--- config.mk ---
export PLATFORM = ihp-sg13g2
export DESIGN_NAME = operand_latch
export DESIGN_NICKNAME = d
export VERILOG_FILES = /design/src/rtl/operand_latch_pkg.sv /design/src/rtl/index_adder.sv /design/src/rtl/operand_latch.sv
export SDC_FILE = /design/constraint.sdc
export NUM_CORES = 1
export LEC_CHECK = 0
export ABC_AREA = 1
export BUFFER_PORTS_ARGS = -buffer_cell sg13g2_buf_2
export CORE_MARGIN = 25
export CORE_UTILIZATION = 31
export DETAILED_ROUTE_END_ITERATION = 16
export MAX_ROUTING_LAYER = Metal4
export PLACE_DENSITY = 0.57
export SLEW_MARGIN = 10
export SYNTH_ARGS = -nofsm -noshare
export SYNTH_HDL_FRONTEND = slang
export SYNTH_HIERARCHICAL = 1
export SYNTH_SLANG_ARGS = --single-unit
export TNS_END_PERCENT = 100
--- constraint.sdc ---
create_clock -name fclk -period 1.1 [get_ports fclk]
set_input_delay 0.33 -clock fclk [delete_from_list [all_inputs] [get_ports fclk]]
set_output_delay 0.33 -clock fclk [all_outputs]
set_load 0.01 [all_outputs]
--- src/rtl/operand_latch_pkg.sv ---
// Shared types and constants for the operand latch.
// Holds the FSM state type, byte width and the largest legal byte count.
package operand_latch_pkg;

  localparam int BYTE_W = 8;
  localparam int MAX_BYTES = 4;

  typedef enum logic [1:0] {
    IDLE    = 2'd0,
    COLLECT = 2'd1,
    FULL    = 2'd2
  } state_t;

endpackage

--- src/rtl/index_adder.sv ---
// Effective-address adder: operand plus zero-extended 8-bit index.
// Ports: operand/index in, ea (wraps at W bits) and page_cross (bit 7 carry) out.
`ifdef OPERAND_LATCH_INDEX_EN
module index_adder #(
  parameter int W = 16
) (
  input  logic [W-1:0] operand,
  input  logic [7:0]   index,
  output logic [W-1:0] ea,
  output logic         page_cross
);

  logic [8:0] low_sum;

  // Low byte summed separately so the bit-7 carry exists even when W == 8.
  assign low_sum    = {1'b0, operand[7:0]} + {1'b0, index};
  assign page_cross = low_sum[8];
  assign ea         = operand + W'(index);

endmodule
`endif

--- src/rtl/operand_latch.sv ---
// Byte-serial operand capture with length check, error flag and indexed EA.
// Ports: fclk/resb, start/len/load/db_in/clear/index in; operand, db_out,
// count, busy, full, err, ea, page_cross out. Macro OPERAND_LATCH_INDEX_EN
// enables the index adder; otherwise ea = operand and page_cross = 0.
module operand_latch
  import operand_latch_pkg::*;
#(
  parameter  int NUM_BYTES = 2,
  localparam int LW = $clog2(NUM_BYTES + 1),
  localparam int OW = BYTE_W * NUM_BYTES
) (
  input  logic          fclk,
  input  logic          resb,
  input  logic          start,
  input  logic [LW-1:0] len,
  input  logic          load,
  input  logic [7:0]    db_in,
  input  logic          clear,
  input  logic [7:0]    index,
  output logic [OW-1:0] operand,
  output logic [7:0]    db_out,
  output logic [LW-1:0] count,
  output logic          busy,
  output logic          full,
  output logic          err,
  output logic [OW-1:0] ea,
  output logic          page_cross
);

  state_t        state;
  logic [LW-1:0] len_q;
  logic [LW-1:0] count_nx;
  logic          len_ok;

  assign len_ok   = (len != '0) && (len <= LW'(NUM_BYTES));
  assign count_nx = count + LW'(1);

  always_ff @(posedge fclk or negedge resb) begin
    if (!resb) begin
      state   <= IDLE;
      operand <= '0;
      count   <= '0;
      len_q   <= '0;
      err     <= 1'b0;
    end else if (clear) begin
      state   <= IDLE;
      operand <= '0;
      count   <= '0;
      len_q   <= '0;
      err     <= 1'b0;
    end else if (start && len_ok) begin
      len_q <= len;
      if (load) begin
        operand <= OW'(db_in);
        count   <= LW'(1);
        state   <= (len == LW'(1)) ? FULL : COLLECT;
      end else begin
        operand <= '0;
        count   <= '0;
        state   <= COLLECT;
      end
    end else begin
      // A rejected start only flags; a same-cycle load is handled normally.
      if (start)
        err <= 1'b1;
      if (load) begin
        unique case (1'b1)
          state == COLLECT: begin
            for (int i = 0; i < NUM_BYTES; i++)
              if (count == LW'(i))
                operand[BYTE_W*i +: BYTE_W] <= db_in;
            count <= count_nx;
            if (count_nx == len_q)
              state <= FULL;
          end
          default: err <= 1'b1;
        endcase
      end
    end
  end

  assign busy   = (state == COLLECT);
  assign full   = (state == FULL);
  assign db_out = operand[7:0];

`ifdef OPERAND_LATCH_INDEX_EN
  index_adder #(
    .W (OW)
  ) u_index_adder (
    .operand    (operand),
    .index      (index),
    .ea         (ea),
    .page_cross (page_cross)
  );
`else
  logic unused_index;

  assign unused_index = ^index;
  assign ea           = operand;
  assign page_cross   = 1'b0;
`endif

endmodule

==> results by stage, run 1 <==
Detailed routing:
- The number of remaining DRC errors is 0.
- The count of nets left with antenna violations once routing finished came out at 0.
- The via count is 1030.
- The detailed-route vias per instance is 4.88.
- The average wire length per cell after detail routing is 23.5 µm.
- The detailed router finished its first iteration with 55 violations.
- The wire length after detailed routing is 4960 µm.
- For this run, the detailed router's first-pass iteration total came to 4.

Placed design:
- The number of placed instances, taps included, is 205.
- The count of buffers inserted at the top-level ports is 59.
- At the end of routability-driven placement, the weighted congestion stood at 0.664.
- Timing analysis after detailed placement gives a worst setup slack of -16.3 ps.
- After legalization and detailed placement, the total HPWL measured 4270 µm.

Synth:
- The share of the Yosys chip area taken by registers is 50.6%.
- The top cell type's share of synthesized area is 50.6%.
- Yosys attributes the largest share of cell area to dfrbpq_1, nand2_1, buf_1.
- The synthesized netlist contains 20 unique library cells.
- The cell count after synthesis came out at 155.
- A synthesized cell averages 14.4 µm².
- The Yosys step of the flow raised 3 warnings.
- The register bit count reported by yosys is 23.
- The synthesized netlist net count is 178.
- The cell area after technology mapping is 2230 µm².
- Summed over all instances, the cell type with the most area after synthesis is dfrbpq_1.

Final layout:
- The share of post-route cells with drive strength above 1 is 37.0%.
- The number of non-filler instances in the completed layout is 211.
- The final net count is 235.
- The repair_antennas step left the layout with diodes totalling 0.
- The layout has 455 filler cells.
- From synthesis to final layout, the design area changed by 25.9%.

Timing:
- At the pin with the least slew margin, the transition time is 158 ps.
- In the finished design, the share of the clock period the worst path needs comes to 88.2%.
- The minimum clock period after layout is 970 ps.
- The count of final hold-check violations is 0.
- The number of max-fanout violations in the final report is 0.
- The number of slew-limit violations in the final report is 0.
- The worst path meets setup with 130 ps of slack.
- Headroom to the max-slew limit came out at 93.7%.
- Setup violations remaining at the end of the flow were counted as 0.
- Setup repair after global routing left no endpoint under its margin.
- The sum of negative setup slack is 0 ps.
- The highest attainable clock frequency is 1030 MHz.
- The final setup skew is 2.53 ps.

Setup path:
- The worst endpoint data arrival time is 640 ps.
- In this run the worst path has a maximum fanout of 4.
- The worst setup path is launched from a register.
- The beginning of the critical path is state[0].
- The startpoint-to-endpoint class of the critical path is reg2out.
- The worst setup path is captured at a primary output.
- Measured in cells, the most critical reg-to-reg path has a length of 8.
- Following the worst setup path forward leads to its endpoint at busy.
- The worst register-to-register path begins at count[0].
- At the worst endpoint, the required time is 770 ps.
- In this run the register-to-register setup slack is 150 ps.
- The worst register-to-register path ends at ea[7].

Global route:
- The total routing resource utilization after global routing is 5.31%.
- For this run the aggregate overflow at the end of global routing stands at 0.
- The first global-routing pass estimated 7330 µm of wire.
- The number of global-route vias before repair is 1111.
- The number of antenna violations at the first check in global routing was 0.
- Entering global routing, the biggest net connects 9 pins.

Run:
- Max-cap violations in this run came to 0.

Power:
- The power density over cell area is 653 nW/µm².
- Summed over all cells, the static leakage comes to 275 nW.
- The post-route total power is 1.83 mW.
- IR analysis of the VDD net gives a maximum drop of 4980 µV.

Clock tree:
- Clock-pin slew was measured on the worst setup and hold paths at 40 ps.
- The number of setup buffers added after CTS is 0.
- Once the clock tree was built, the resizer swapped 0 gates to a different size.
- Clock tree synthesis selected as its root buffer the cell buf_4.
- The TritonCTS clock tree is built.
- Counting every sink on the clock net gives 23.
- Buffers inserted to repair hold after CTS numbered 0.
- The count of H-tree levels built during CTS is 2.
- For the worst-skew pair, the clock arrives at the later sink with an insertion delay of 190 ps.
- The number of buffers between clock root and the deepest sink is 2.
- TritonCTS created 5 clock buffers.

Die:
- The die span in x is 135 µm.
- For this floorplan the total number of well-tap instances is 0.
- In this run the count of I/O pins placed on the die edge is 69.
- The core region is 6990 µm².
- The number of placement rows is 22.
- The die covers 18200 µm².
- The vertical die dimension is 135 µm.
- The initial core utilization is 31.9%.

Min path:
- The kind of path behind the tightest hold check is reg2reg.

Status:
- The run finished with clean final reports.
## synth_stat cells
| library cell | n |
|---|---|
| nor2b_1 | 3 |
| inv_4 | 2 |
| inv_1 | 17 |
| nand2_1 | 28 |
| a21oi_1 | 9 |
| o21ai_1 | 11 |
| tielo | 1 |
| nor3_2 | 1 |
| a21oi_2 | 2 |
| or2_2 | 1 |
| xnor2_1 | 3 |
| dfrbpq_1 | 23 |
| nor2_2 | 1 |
| nand2_2 | 1 |
| nand3_1 | 18 |
| buf_8 | 1 |
| nor2_1 | 4 |
| buf_1 | 25 |
| buf_4 | 2 |
| nor3_1 | 2 |
## routing by layer
| metal | wire [µm] | up-vias | GRT usage [%] | share of wire, % |
|---|---|---|---|---|
| Metal2 | 2920 | 421 | 10.2 | 59 |
| Metal1 | - | 601 | - | - |
| Metal4 | 15 | 0 | 0 | 0.30 |
| Metal5 | 0 | - | - | 0 |
| Metal3 | 2010 | 8 | 5.65 | 41 |
## power breakdown
group / internal (mW) / total, mW / switching [mW]
Combinational: 0.127 / 0.267 / 0.140
Sequential: 1.19 / 1.23 / 0.0333
Clock: 0.170 / 0.335 / 0.165
## area by class of cell
type / instances / area (µm²) / area share [%]
flip-flops and latches: 23 / 1130 / 40.2
clock buffers: 5 / 72.6 / 2.59
tie cells: 1 / 7.26 / 0.259
inverters: 19 / 114 / 4.08
clock inverters: 1 / 5.44 / 0.194
repair buffers: 78 / 733 / 26.1
multi-input cells: 84 / 744 / 26.5
## registers in the layout (all words and copies together), names as in the netlist
register,cells
err,1
ea,16
state,2
len_q,2
count,2
## cell usage in the layout (no fill, tap or decap)
cell       n
a21oi_1    9
inv_4      2
nor2b_1    3
nor2_2     1
xnor2_1    3
buf_2     61
nor3_2     1
nor2_1     4
a21oi_2    2
dfrbpq_1  23
buf_8      3
nand2_2    1
o21ai_1   11
nand3_1   18
nor3_1     2
inv_1     18
buf_4      6
tielo      1
nand2_1   28
buf_1     13
or2_2      1
## per-stage QoR
step	instance area (µm²)	utilization [%]	hold WS, ps
2_1_floorplan	2230	-	280
3_3_place_gp	2730	39.0	289
3_5_place_dp	2730	39.0	290
4_1_cts	2800	40.1	303
5_1_grt	2800	40.1	297
6_report	2800	40.1	299
## worst min path at each step
stage / start / to / slack, ps / cells past startpoint
finish: err / err / 300 / 2
global route: db_in[5] / ea[13] / 300 / 3
CTS: err / err / 300 / 2
detailed placement: err / err / 290 / 2
global placement: err / err / 290 / 2
floorplan: len_q[0] / len_q[0] / 280 / 2
## logic make-up (layout without fill, tap and decap cells)
| kind of cell | Yosys count | count (layout) | share of synthesized area (%) |
|---|---|---|---|
| AOI/OAI and AO/OA | 22 | 22 | 9.45 |
| xor gates and xnor gates | 3 | 3 | 1.96 |
| buffers and inverters | 47 | 103 | 15.6 |
| DFF | 23 | 23 | 50.6 |
| other | 1 | 1 | 0.326 |
| and+or+nand+nor | 59 | 59 | 22.0 |
## critical path, cell delays in order, from the launching register on
cell	delay [ps]
dfrbpq_1	220
nor2b_1	130
buf_2	100
(Power assumes the default switching activity.)
==> run 2, diff against run 1 <==
- ABC_AREA: 1 -> not set
- RECOVER_POWER: not set -> 50
==> run 2 against run 1 <==
Against the previous run: first-iteration DRC count grew 7.3%; critical path type is now reg2reg; setup slack lost 47 ps; largest cell class unchanged; non-clock buffer count grew 1.
==> results by stage, run 2 <==
Synth:
- The top cell type's share of synthesized area is 49.5% (-1.1 points).
- The largest area contributor in the synthesized netlist is dfrbpq_1.
- The instance count of the mapped netlist is 143 (-7.7%).
- The register area share after synthesis is 49.5% (-1.1 points).
- By instance count, the leading cell after synthesis is buf_1.
- The number of warnings reported in the yosys synthesis log is 3 (unchanged).
- After synthesis, the most frequently instantiated cells are buf_1, dfrbpq_1, nand2_1, o21ai_1.
- Ranked by total cell area, the synthesized netlist is headed by dfrbpq_1, buf_1, mux2_1.
- The synthesized netlist net count was 166 (-6.7%).
- The commonest register cell after synthesis is dfrbpq_1.
- The cell area after technology mapping is 2280 µm² (+2.2%).
- The distinct cell type count of the synthesized netlist came to 24 (+20%).
- The register bit count reported by yosys was 23 (unchanged).
- The average size of a mapped cell was 15.9 µm² (+11%).

Setup path:
- The worst setup path is launched from a register.
- The required time reported for the critical path endpoint came to 1160 ps (+390 ps).
- The maximum fanout along the worst path is 8 (+4).
- The worst endpoint data arrival time is 1080 ps (+440 ps).
- The setup path with the least slack is of type reg2reg.
- The endpoint class of the critical path is a register.

Clock tree:
- The number of buffers inserted for hold repair after clock tree synthesis is 0 (unchanged).
- The TritonCTS clock tree is built.
- The number of cells upsized or downsized after cts is 0 (unchanged).
- The number of buffers created by CTS is 5 (unchanged).
- The tree is rooted in a buf_4.
- The later-pin clock latency in the skew report was 190 ps (about the same).
- The post-CTS clock slew at the launch and capture registers of the worst setup and hold paths was 40 ps (about the same).
- The count of H-tree levels built during CTS was 2 (unchanged).
- The post-CTS repair timing setup buffer count is 0 (unchanged).
- The number of buffers between clock root and the deepest sink is 2 (unchanged).
- The total clock sinks is 23 (unchanged).

Die:
- The I/O pin count came to 69 (unchanged).
- The vertical die dimension is 136 µm (+0.69%).
- The number of placement rows is 22 (unchanged).
- The initial core utilization is 32.2% (+0.33 points).
- The core area is 7070 µm² (+1.1%).
- The total die area is 18400 µm² (+1.4%).
- The die span in x is 136 µm (+0.69%).
- The tapcell count is 0 (unchanged).

Timing:
- The actual slew at the worst max-slew pin came to 202 ps (+44.1 ps).
- The share of the clock period used by the worst path is 92.4% (+4.2 points).
- The number of slew-limit violations in the final report is 0 (unchanged).
- The highest attainable clock frequency is 983 MHz (-4.6%).
- The count of final hold-check violations is 0 (unchanged).
- The max-slew headroom at the worst pin is 91.9% (-1.8 points).
- The final hold slack came to 287 ps (-12.1 ps).
- The final setup skew is 3.62 ps (+1.09 ps).
- The minimum clock period after layout is 1020 ps (+46.6 ps).
- The total setup violations reported at the end of the flow is 0 (unchanged).
- The sum of negative setup slack is 0 ps (unchanged).
- The number of max-fanout violations in the final report came to 0 (unchanged).
- Setup repair after global routing left no endpoint under its margin.
- The worst path setup slack after routing was 83.1 ps (-46.6 ps).

Detailed routing:
- The length of routed wiring on Metal2 is 3130 µm (+7.1%).
- The wire length after detailed routing was 5220 µm (+5.3%).
- The number of iterations in the first detailed-routing pass is 3 (-1).
- The via count is 1044 (+1.4%).
- The count of antenna-violating nets left after detailed routing is 0 (unchanged).
- The number of remaining DRC errors is 0 (unchanged).
- The detailed-route vias per instance is 5.30 (+8.6%).
- The DRC violation total after the first TritonRoute iteration is 59 (+7.3%).
- The average wire length per cell after detail routing is 26.5 µm (+13%).
- The total Metal4 wirelength after detailed routing is 17 µm (+13%).
- The Metal3 wire length is 2070 µm (+2.7%).

Placed design:
- The routability-driven placement congestion ratio was 0.642 (-3.4%).
- The placement-stage cell area came to 2750 µm² (+1.0%).
- The post-detailed-placement half-perimeter wirelength is 4440 µm (+3.9%).
- The count of buffers inserted at the top-level ports is 59 (unchanged).
- The post-place setup slack is -89.4 ps (-73.1 ps).

Final layout:
- The fill cell total of the finished layout is 475 (+4.4%).
- The post-route cell area is 2800 µm² (-0.26%).
- The fraction of the core area covered by cells at the end of the flow was 39.6% (-0.56 points).
- The area growth from synthesis to layout is 22.9%.
- The library cell used most frequently in the layout, excluding fill and tap cells, is buf_2.
- The number of diodes is 0 (unchanged).
- The final net count came to 221 (-6.0%).
- The flip-flop count of the largest register, all copies and words added came to 16 (unchanged).
- In the layout the commonest cells are buf_2, buf_1, dfrbpq_1, nand2_1, o21ai_1.
- The share of post-route cells with drive strength above 1 came to 24.9% (-12 points).

Power:
- The static power due to leakage is 275 nW (about the same).
- The worst-case vdd ir drop is 4080 µV (-18%).
- The power density over cell area is 616 nW/µm² (-5.5%).

Global route:
- The number of global-route vias before repair is 1113 (+0.18%).
- The total congestion overflow is 0 (unchanged).
- The number of antenna violations at the first check in global routing was 0 (unchanged).
- The total routing resource utilization after global routing is 5.37% (+0.059 points).
- The maximum number of pins on one net before global-route repair is 9 (unchanged).
- The wire length of the first global-routing pass came to 7590 µm (+3.5%).

Run:
- The number of max-cap violations is 0 (unchanged).

Status:
- The run finished with clean final reports.

Min path:
- The kind of path behind the tightest hold check is reg2reg.
[run 2: cell count changes after synthesis, sizes merged, moves of 3 or more]
cell	before	now
inv	19	5
mux2	0	9
nand4	0	8
a22oi	0	4
nand2	29	11
buf	28	31
nand3	18	2
and2	0	9
a21oi	11	5
nand2b	0	5
[run 2: power breakdown]
group	switching (mW)	total (mW)	internal (mW)
clock network	0.173	0.344	0.170
registers	0.0175	1.18	1.17
logic	0.106	0.196	0.0897
total	0.297	1.72	1.43
[run 2: worst paths after layout]
check	startpoint	endpoint	slack, ps	cells after the start
setup / recovery	state[1]	ea[4]	80	4
hold / removal	err	err	290	2
setup reg to reg	state[1]	ea[4]	80	4
hold reg to reg	err	err	290	2
max in group asynchronous	resb	ea[0]	420	2
min in group asynchronous	resb	ea[7]	410	1
[run 2: cell type report]
cell class	count	area, µm²	area share, %
tie cells	1	7.26	0.260
repair buffers	79	677	24.2
clock buffers	5	72.6	2.60
inverters	5	27.2	0.973
clock inverters	1	5.44	0.195
flip-flops and latches	23	1130	40.3
multi-input cells	83	880	31.5
[run 2: metal layers]
| layer | vias to the layer above | part of all wire [%] | global-route usage, % |
|---|---|---|---|
| Metal5 | - | 0 | - |
| Metal4 | 0 | 0.33 | 0 |
| Metal3 | 6 | 40 | 5.41 |
| Metal2 | 454 | 60 | 10.7 |
| Metal1 | 584 | - | - |
[run 2: logic make-up (layout without fill, tap and decap cells)]
| logic type | count (synthesis) | count (layout) | synth area share [%] |
|---|---|---|---|
| xor gates and xnor gates | 4 | 4 | 2.55 |
| other | 1 | 1 | 0.319 |
| muxes | 9 | 9 | 7.18 |
| and+or+nand+nor | 50 | 50 | 20.2 |
| AOI/OAI and AO/OA | 20 | 20 | 8.53 |
| buffers and inverters | 36 | 90 | 11.7 |
| DFF | 23 | 23 | 49.5 |
[run 2: through the flow]
stage | power (mW) | instances
floorplan | 1.30 | 143
global placement | 1.40 | 191
detailed placement | 1.40 | 191
CTS | 1.74 | 197
global route | 1.78 | 197
finish | 1.72 | 197
[run 2: critical path, stage by stage, from the launching register on]
cell and delay (ps):
dfrbpq_1 210, nand3b_1 180, or3_1 180, mux2_2 200, o21ai_1 110
==> run 3, diff against run 2 <==
- CORE_UTILIZATION: 31 -> 43
- PLACE_DENSITY: 0.57 -> 0.76
- SETUP_SLACK_MARGIN: not set -> 0.02
- SYNTH_HIERARCHICAL: 1 -> not set
==> run 3 against run 2 <==
Against the previous run: register-to-register slack barely moved; critical path depth did not move; count of clock-buffer cells in the layout did not move; cell count fell by 1.0%; non-clock buffer count fell by 2; clock skew barely moved; global-route usage rose by 1.5 points; cell area fell by 0.32%.
==> results by stage, run 3 <==
Status:
- The flow ran to the end, and the final reports show no timing, DRC or antenna violations.

Final layout:
- The library cell used most frequently in the layout, excluding fill and tap cells, is buf_2.
- The fill cell total of the finished layout came to 284 (-40%).
- The final net count is 219 (-0.90%).
- The share of post-route cells with drive strength above 1 was 26.7% (+1.8 points).
- The flip-flop count of the largest register, all copies and words added came to 16 (unchanged).
- The library cells used most frequently in the layout, excluding fill and tap cells, are buf_2, buf_1, dfrbpq_1, nand2_1, o21ai_1.
- The number of diodes is 0 (unchanged).
- The area growth from synthesis to layout is 22.5%.
- The fraction of the core area covered by cells at the end of the flow was 56.9% (+17 points).

Setup path:
- The length in cells of the worst reg-to-reg path is 4 (unchanged).
- The endpoint class of the critical path is a register.
- The required time reported for the critical path endpoint is 1150 ps (about the same).
- The endpoint identified for the worst register-to-register timing path is ea[1].
- The last element of the critical path is ea[1].
- The buffers plus inverters on the worst setup path is 0 (unchanged).
- Walking the worst path, the cells encountered are nand3b_1, or3_1, mux2_2, o21ai_1.
- The delay of the slowest cell on the worst path came to 200 ps (about the same).
- The highest-delay cell along the critical path is dfrbpq_2.
- The top cell family by delay on the critical path is simple AND/OR/NAND/NOR gates.
- The instance count on the critical path is 4 (unchanged).
- The worst endpoint data arrival time is 1080 ps (about the same).
- The maximum fanout along the worst path is 8 (unchanged).
- The startpoint-to-endpoint class of the critical path is reg2reg.
- The worst setup slack for register-to-register paths is 70 ps (about the same).
- The category of the worst setup path launch point is a register.
- The startpoint of the worst-slack reg-to-reg timing path is state[1].
- In this run the worst setup path begins at state[1].

Global route:
- The number of antenna violations at the first check in global routing was 0 (unchanged).
- The total congestion overflow is 0 (unchanged).
- The maximum number of pins on one net before global-route repair is 9 (unchanged).
- The number of global-route vias before repair was 1169 (+5.0%).
- The total routing resource utilization after global routing is 6.88% (+1.5 points).
- The wire length of the first global-routing pass is 8320 µm (+9.7%).

Synth:
- The register bit count reported by yosys came to 23 (unchanged).
- The commonest register cell after synthesis is dfrbpq_1.
- The distinct cell type count of the synthesized netlist is 24 (unchanged).
- The largest total area in the synthesized netlist belongs to dfrbpq_1.
- The instance count of the mapped netlist came to 143 (unchanged).
- The register area share after synthesis is 49.5% (unchanged).
- Sorting the synthesized cells by area gives the leading types as dfrbpq_1, buf_1, mux2_1.
- After synthesis, the most frequently instantiated cells are buf_1, dfrbpq_1, nand2_1, o21ai_1.
- The cell area after technology mapping came to 2280 µm² (unchanged).
- The top cell type's share of synthesized area is 49.5% (unchanged).
- In the post-synthesis netlist, the cell with the most instances is buf_1.
- The average size of a mapped cell is 15.9 µm² (unchanged).
- The number of warnings reported in the yosys synthesis log was 1 (-2).
- The synthesized netlist net count is 166 (unchanged).

Timing:
- The worst path setup slack after routing is 72.5 ps (-10.7 ps).
- The number of slew-limit violations in the final report came to 0 (unchanged).
- The final hold slack is 295 ps (+8.04 ps).
- The highest attainable clock frequency is 973 MHz (-1.0%).
- Setup repair after global routing could not meet its margin everywhere.
- The actual slew at the worst max-slew pin was 210 ps (+8.03 ps).
- The total setup violations reported at the end of the flow is 0 (unchanged).
- The share of the clock period used by the worst path is 93.4% (+0.97 points).
- The count of final hold-check violations is 0 (unchanged).
- The final setup skew is 4.10 ps (+0.478 ps).
- The number of max-fanout violations in the final report is 0 (unchanged).
- The minimum clock period after layout came to 1030 ps (+10.7 ps).
- The max-slew headroom at the worst pin came to 91.6% (-0.32 points).

Detailed routing:
- The wire length after detailed routing came to 5390 µm (+3.4%).
- The number of iterations in the first detailed-routing pass is 4 (+1).
- The count of antenna-violating nets left after detailed routing is 0 (unchanged).
- The via count is 1062 (+1.7%).
- The average wire length per cell after detail routing is 27.7 µm (+4.4%).
- The DRC violation total after the first TritonRoute iteration is 70 (+19%).
- The number of remaining DRC errors was 0 (unchanged).
- The detailed-route vias per instance came to 5.45 (+2.8%).

Power:
- The power density over cell area is 620 nW/µm² (+0.52%).
- The net switching share of the total power was 17.4% (+0.20 points).
- The cell-internal power is 1.43 mW (about the same).
- The worst-case vdd ir drop was 4930 µV (+21%).
- The power dissipated by switching net loads is 0.301 mW (+1.4%).
- The share of total power in sequential cells came to 68.6% (about the same).
- The clock share of power is 20.0% (about the same).
- The static power due to leakage is 145 nW (-47%).
- The logic gate share of total power is 11.4% (about the same).

Clock tree:
- The number of buffers between clock root and the deepest sink came to 2 (unchanged).
- The number of buffers created by CTS is 5 (unchanged).
- The TritonCTS clock tree is built.
- The total clock sinks came to 23 (unchanged).
- The post-CTS clock slew at the launch and capture registers of the worst setup and hold paths is 40 ps (about the same).
- The count of H-tree levels built during CTS came to 2 (unchanged).
- The later-pin clock latency in the skew report is 190 ps (about the same).
- The clock root buffer is buf_4.

Min path:
- The kind of path behind the tightest hold check is reg2reg.

Die:
- The initial core utilization is 46.4% (+14 points).
- The die span in x was 123 µm (-9.5%).
- The vertical die dimension is 123 µm (-9.5%).
- The total die area is 15100 µm² (-18%).
- The tapcell count was 0 (unchanged).
- The number of placement rows came to 18 (-18%).
- The I/O pin count is 69 (unchanged).
- The core area is 4900 µm² (-31%).

Placed design:
- The post-place setup slack was -73.2 ps (+16.2 ps).
- The count of buffers inserted at the top-level ports is 59 (unchanged).
- The routability-driven placement congestion ratio is 0.666 (+3.8%).
- The post-detailed-placement half-perimeter wirelength is 4510 µm (+1.7%).

Run:
- The number of max-cap violations is 0 (unchanged).
-- run 3: stage by stage --
step | area (µm²) | TNS [ps] | std cells | power [mW]
after floorplan | 2280 | -995 | 143 | 1.30
after global placement | 2730 | -863 | 188 | 1.39
after detailed placement | 2730 | -852 | 188 | 1.40
after CTS | 2810 | 0 | 194 | 1.74
after global routing | 2790 | 0 | 195 | 1.80
final | 2790 | 0 | 195 | 1.73
-- run 3: how the worst min path moves through the flow --
stage                  start  endpoint  slack (ps)  cells after the start
floorplan                err       err         290                      2
global placement         err       err         270                      2
detailed placement       err       err         280                      2
CTS                      err       err         300                      2
global route        db_in[3]     ea[3]         310                      3
finish                   err       err         290                      2
-- run 3: repair_timing --
item,in CTS,in global routing
setup buffers,0,1
endpoints found under the setup margin,0,9
gates resized for setup,0,4
hold endpoints to repair,0,0
hold buffers,0,0
-- run 3: cell type report --
| class | instances | area, µm² | area share, % |
|---|---|---|---|
| tie cells | 1 | 7.26 | 0.260 |
| flip-flops and latches | 23 | 1130 | 40.6 |
| inverters | 5 | 27.2 | 0.977 |
| multi-input cells | 83 | 880 | 31.6 |
| clock inverters | 1 | 5.44 | 0.195 |
| repair buffers | 77 | 664 | 23.8 |
| clock buffers | 5 | 72.6 | 2.60 |
-- run 3: per-layer routing --
layer   routed length, µm  GRT usage [%]  share of wire (%)  vias to the layer above
Metal4                 46              0               0.85                        0
Metal2               3230           13.7                 60                      470
Metal1                  -              -                  -                      582
Metal5                  0              -                  0                        -
Metal3               2120           6.95                 39                       10
-- run 3: kinds of logic after synthesis --
kind of cell    count (synthesis)  share of synthesized area, %
compound gates                 20                          8.53
xor+xnor                        4                          2.55
buf+inv                        36                          11.7
flops                          23                          49.5
mux                             9                          7.18
other cells                     1                         0.319
simple gates                   50                          20.2
-- run 3: power groups by stage --
stage / combinational, mW / clock [mW] / sequential, mW
finish: 0.197 / 0.346 / 1.18
global route: 0.219 / 0.396 / 1.19
CTS: 0.200 / 0.356 / 1.18
detailed placement: 0.199 / 0 / 1.20
global placement: 0.194 / 0 / 1.20
floorplan: 0.100 / 0 / 1.20
-- run 3: tightest hold or removal path: stages, from the launching register on --
cell and delay (ps):
dfrbpq_1 180, a21oi_1 50, nor2_1 30
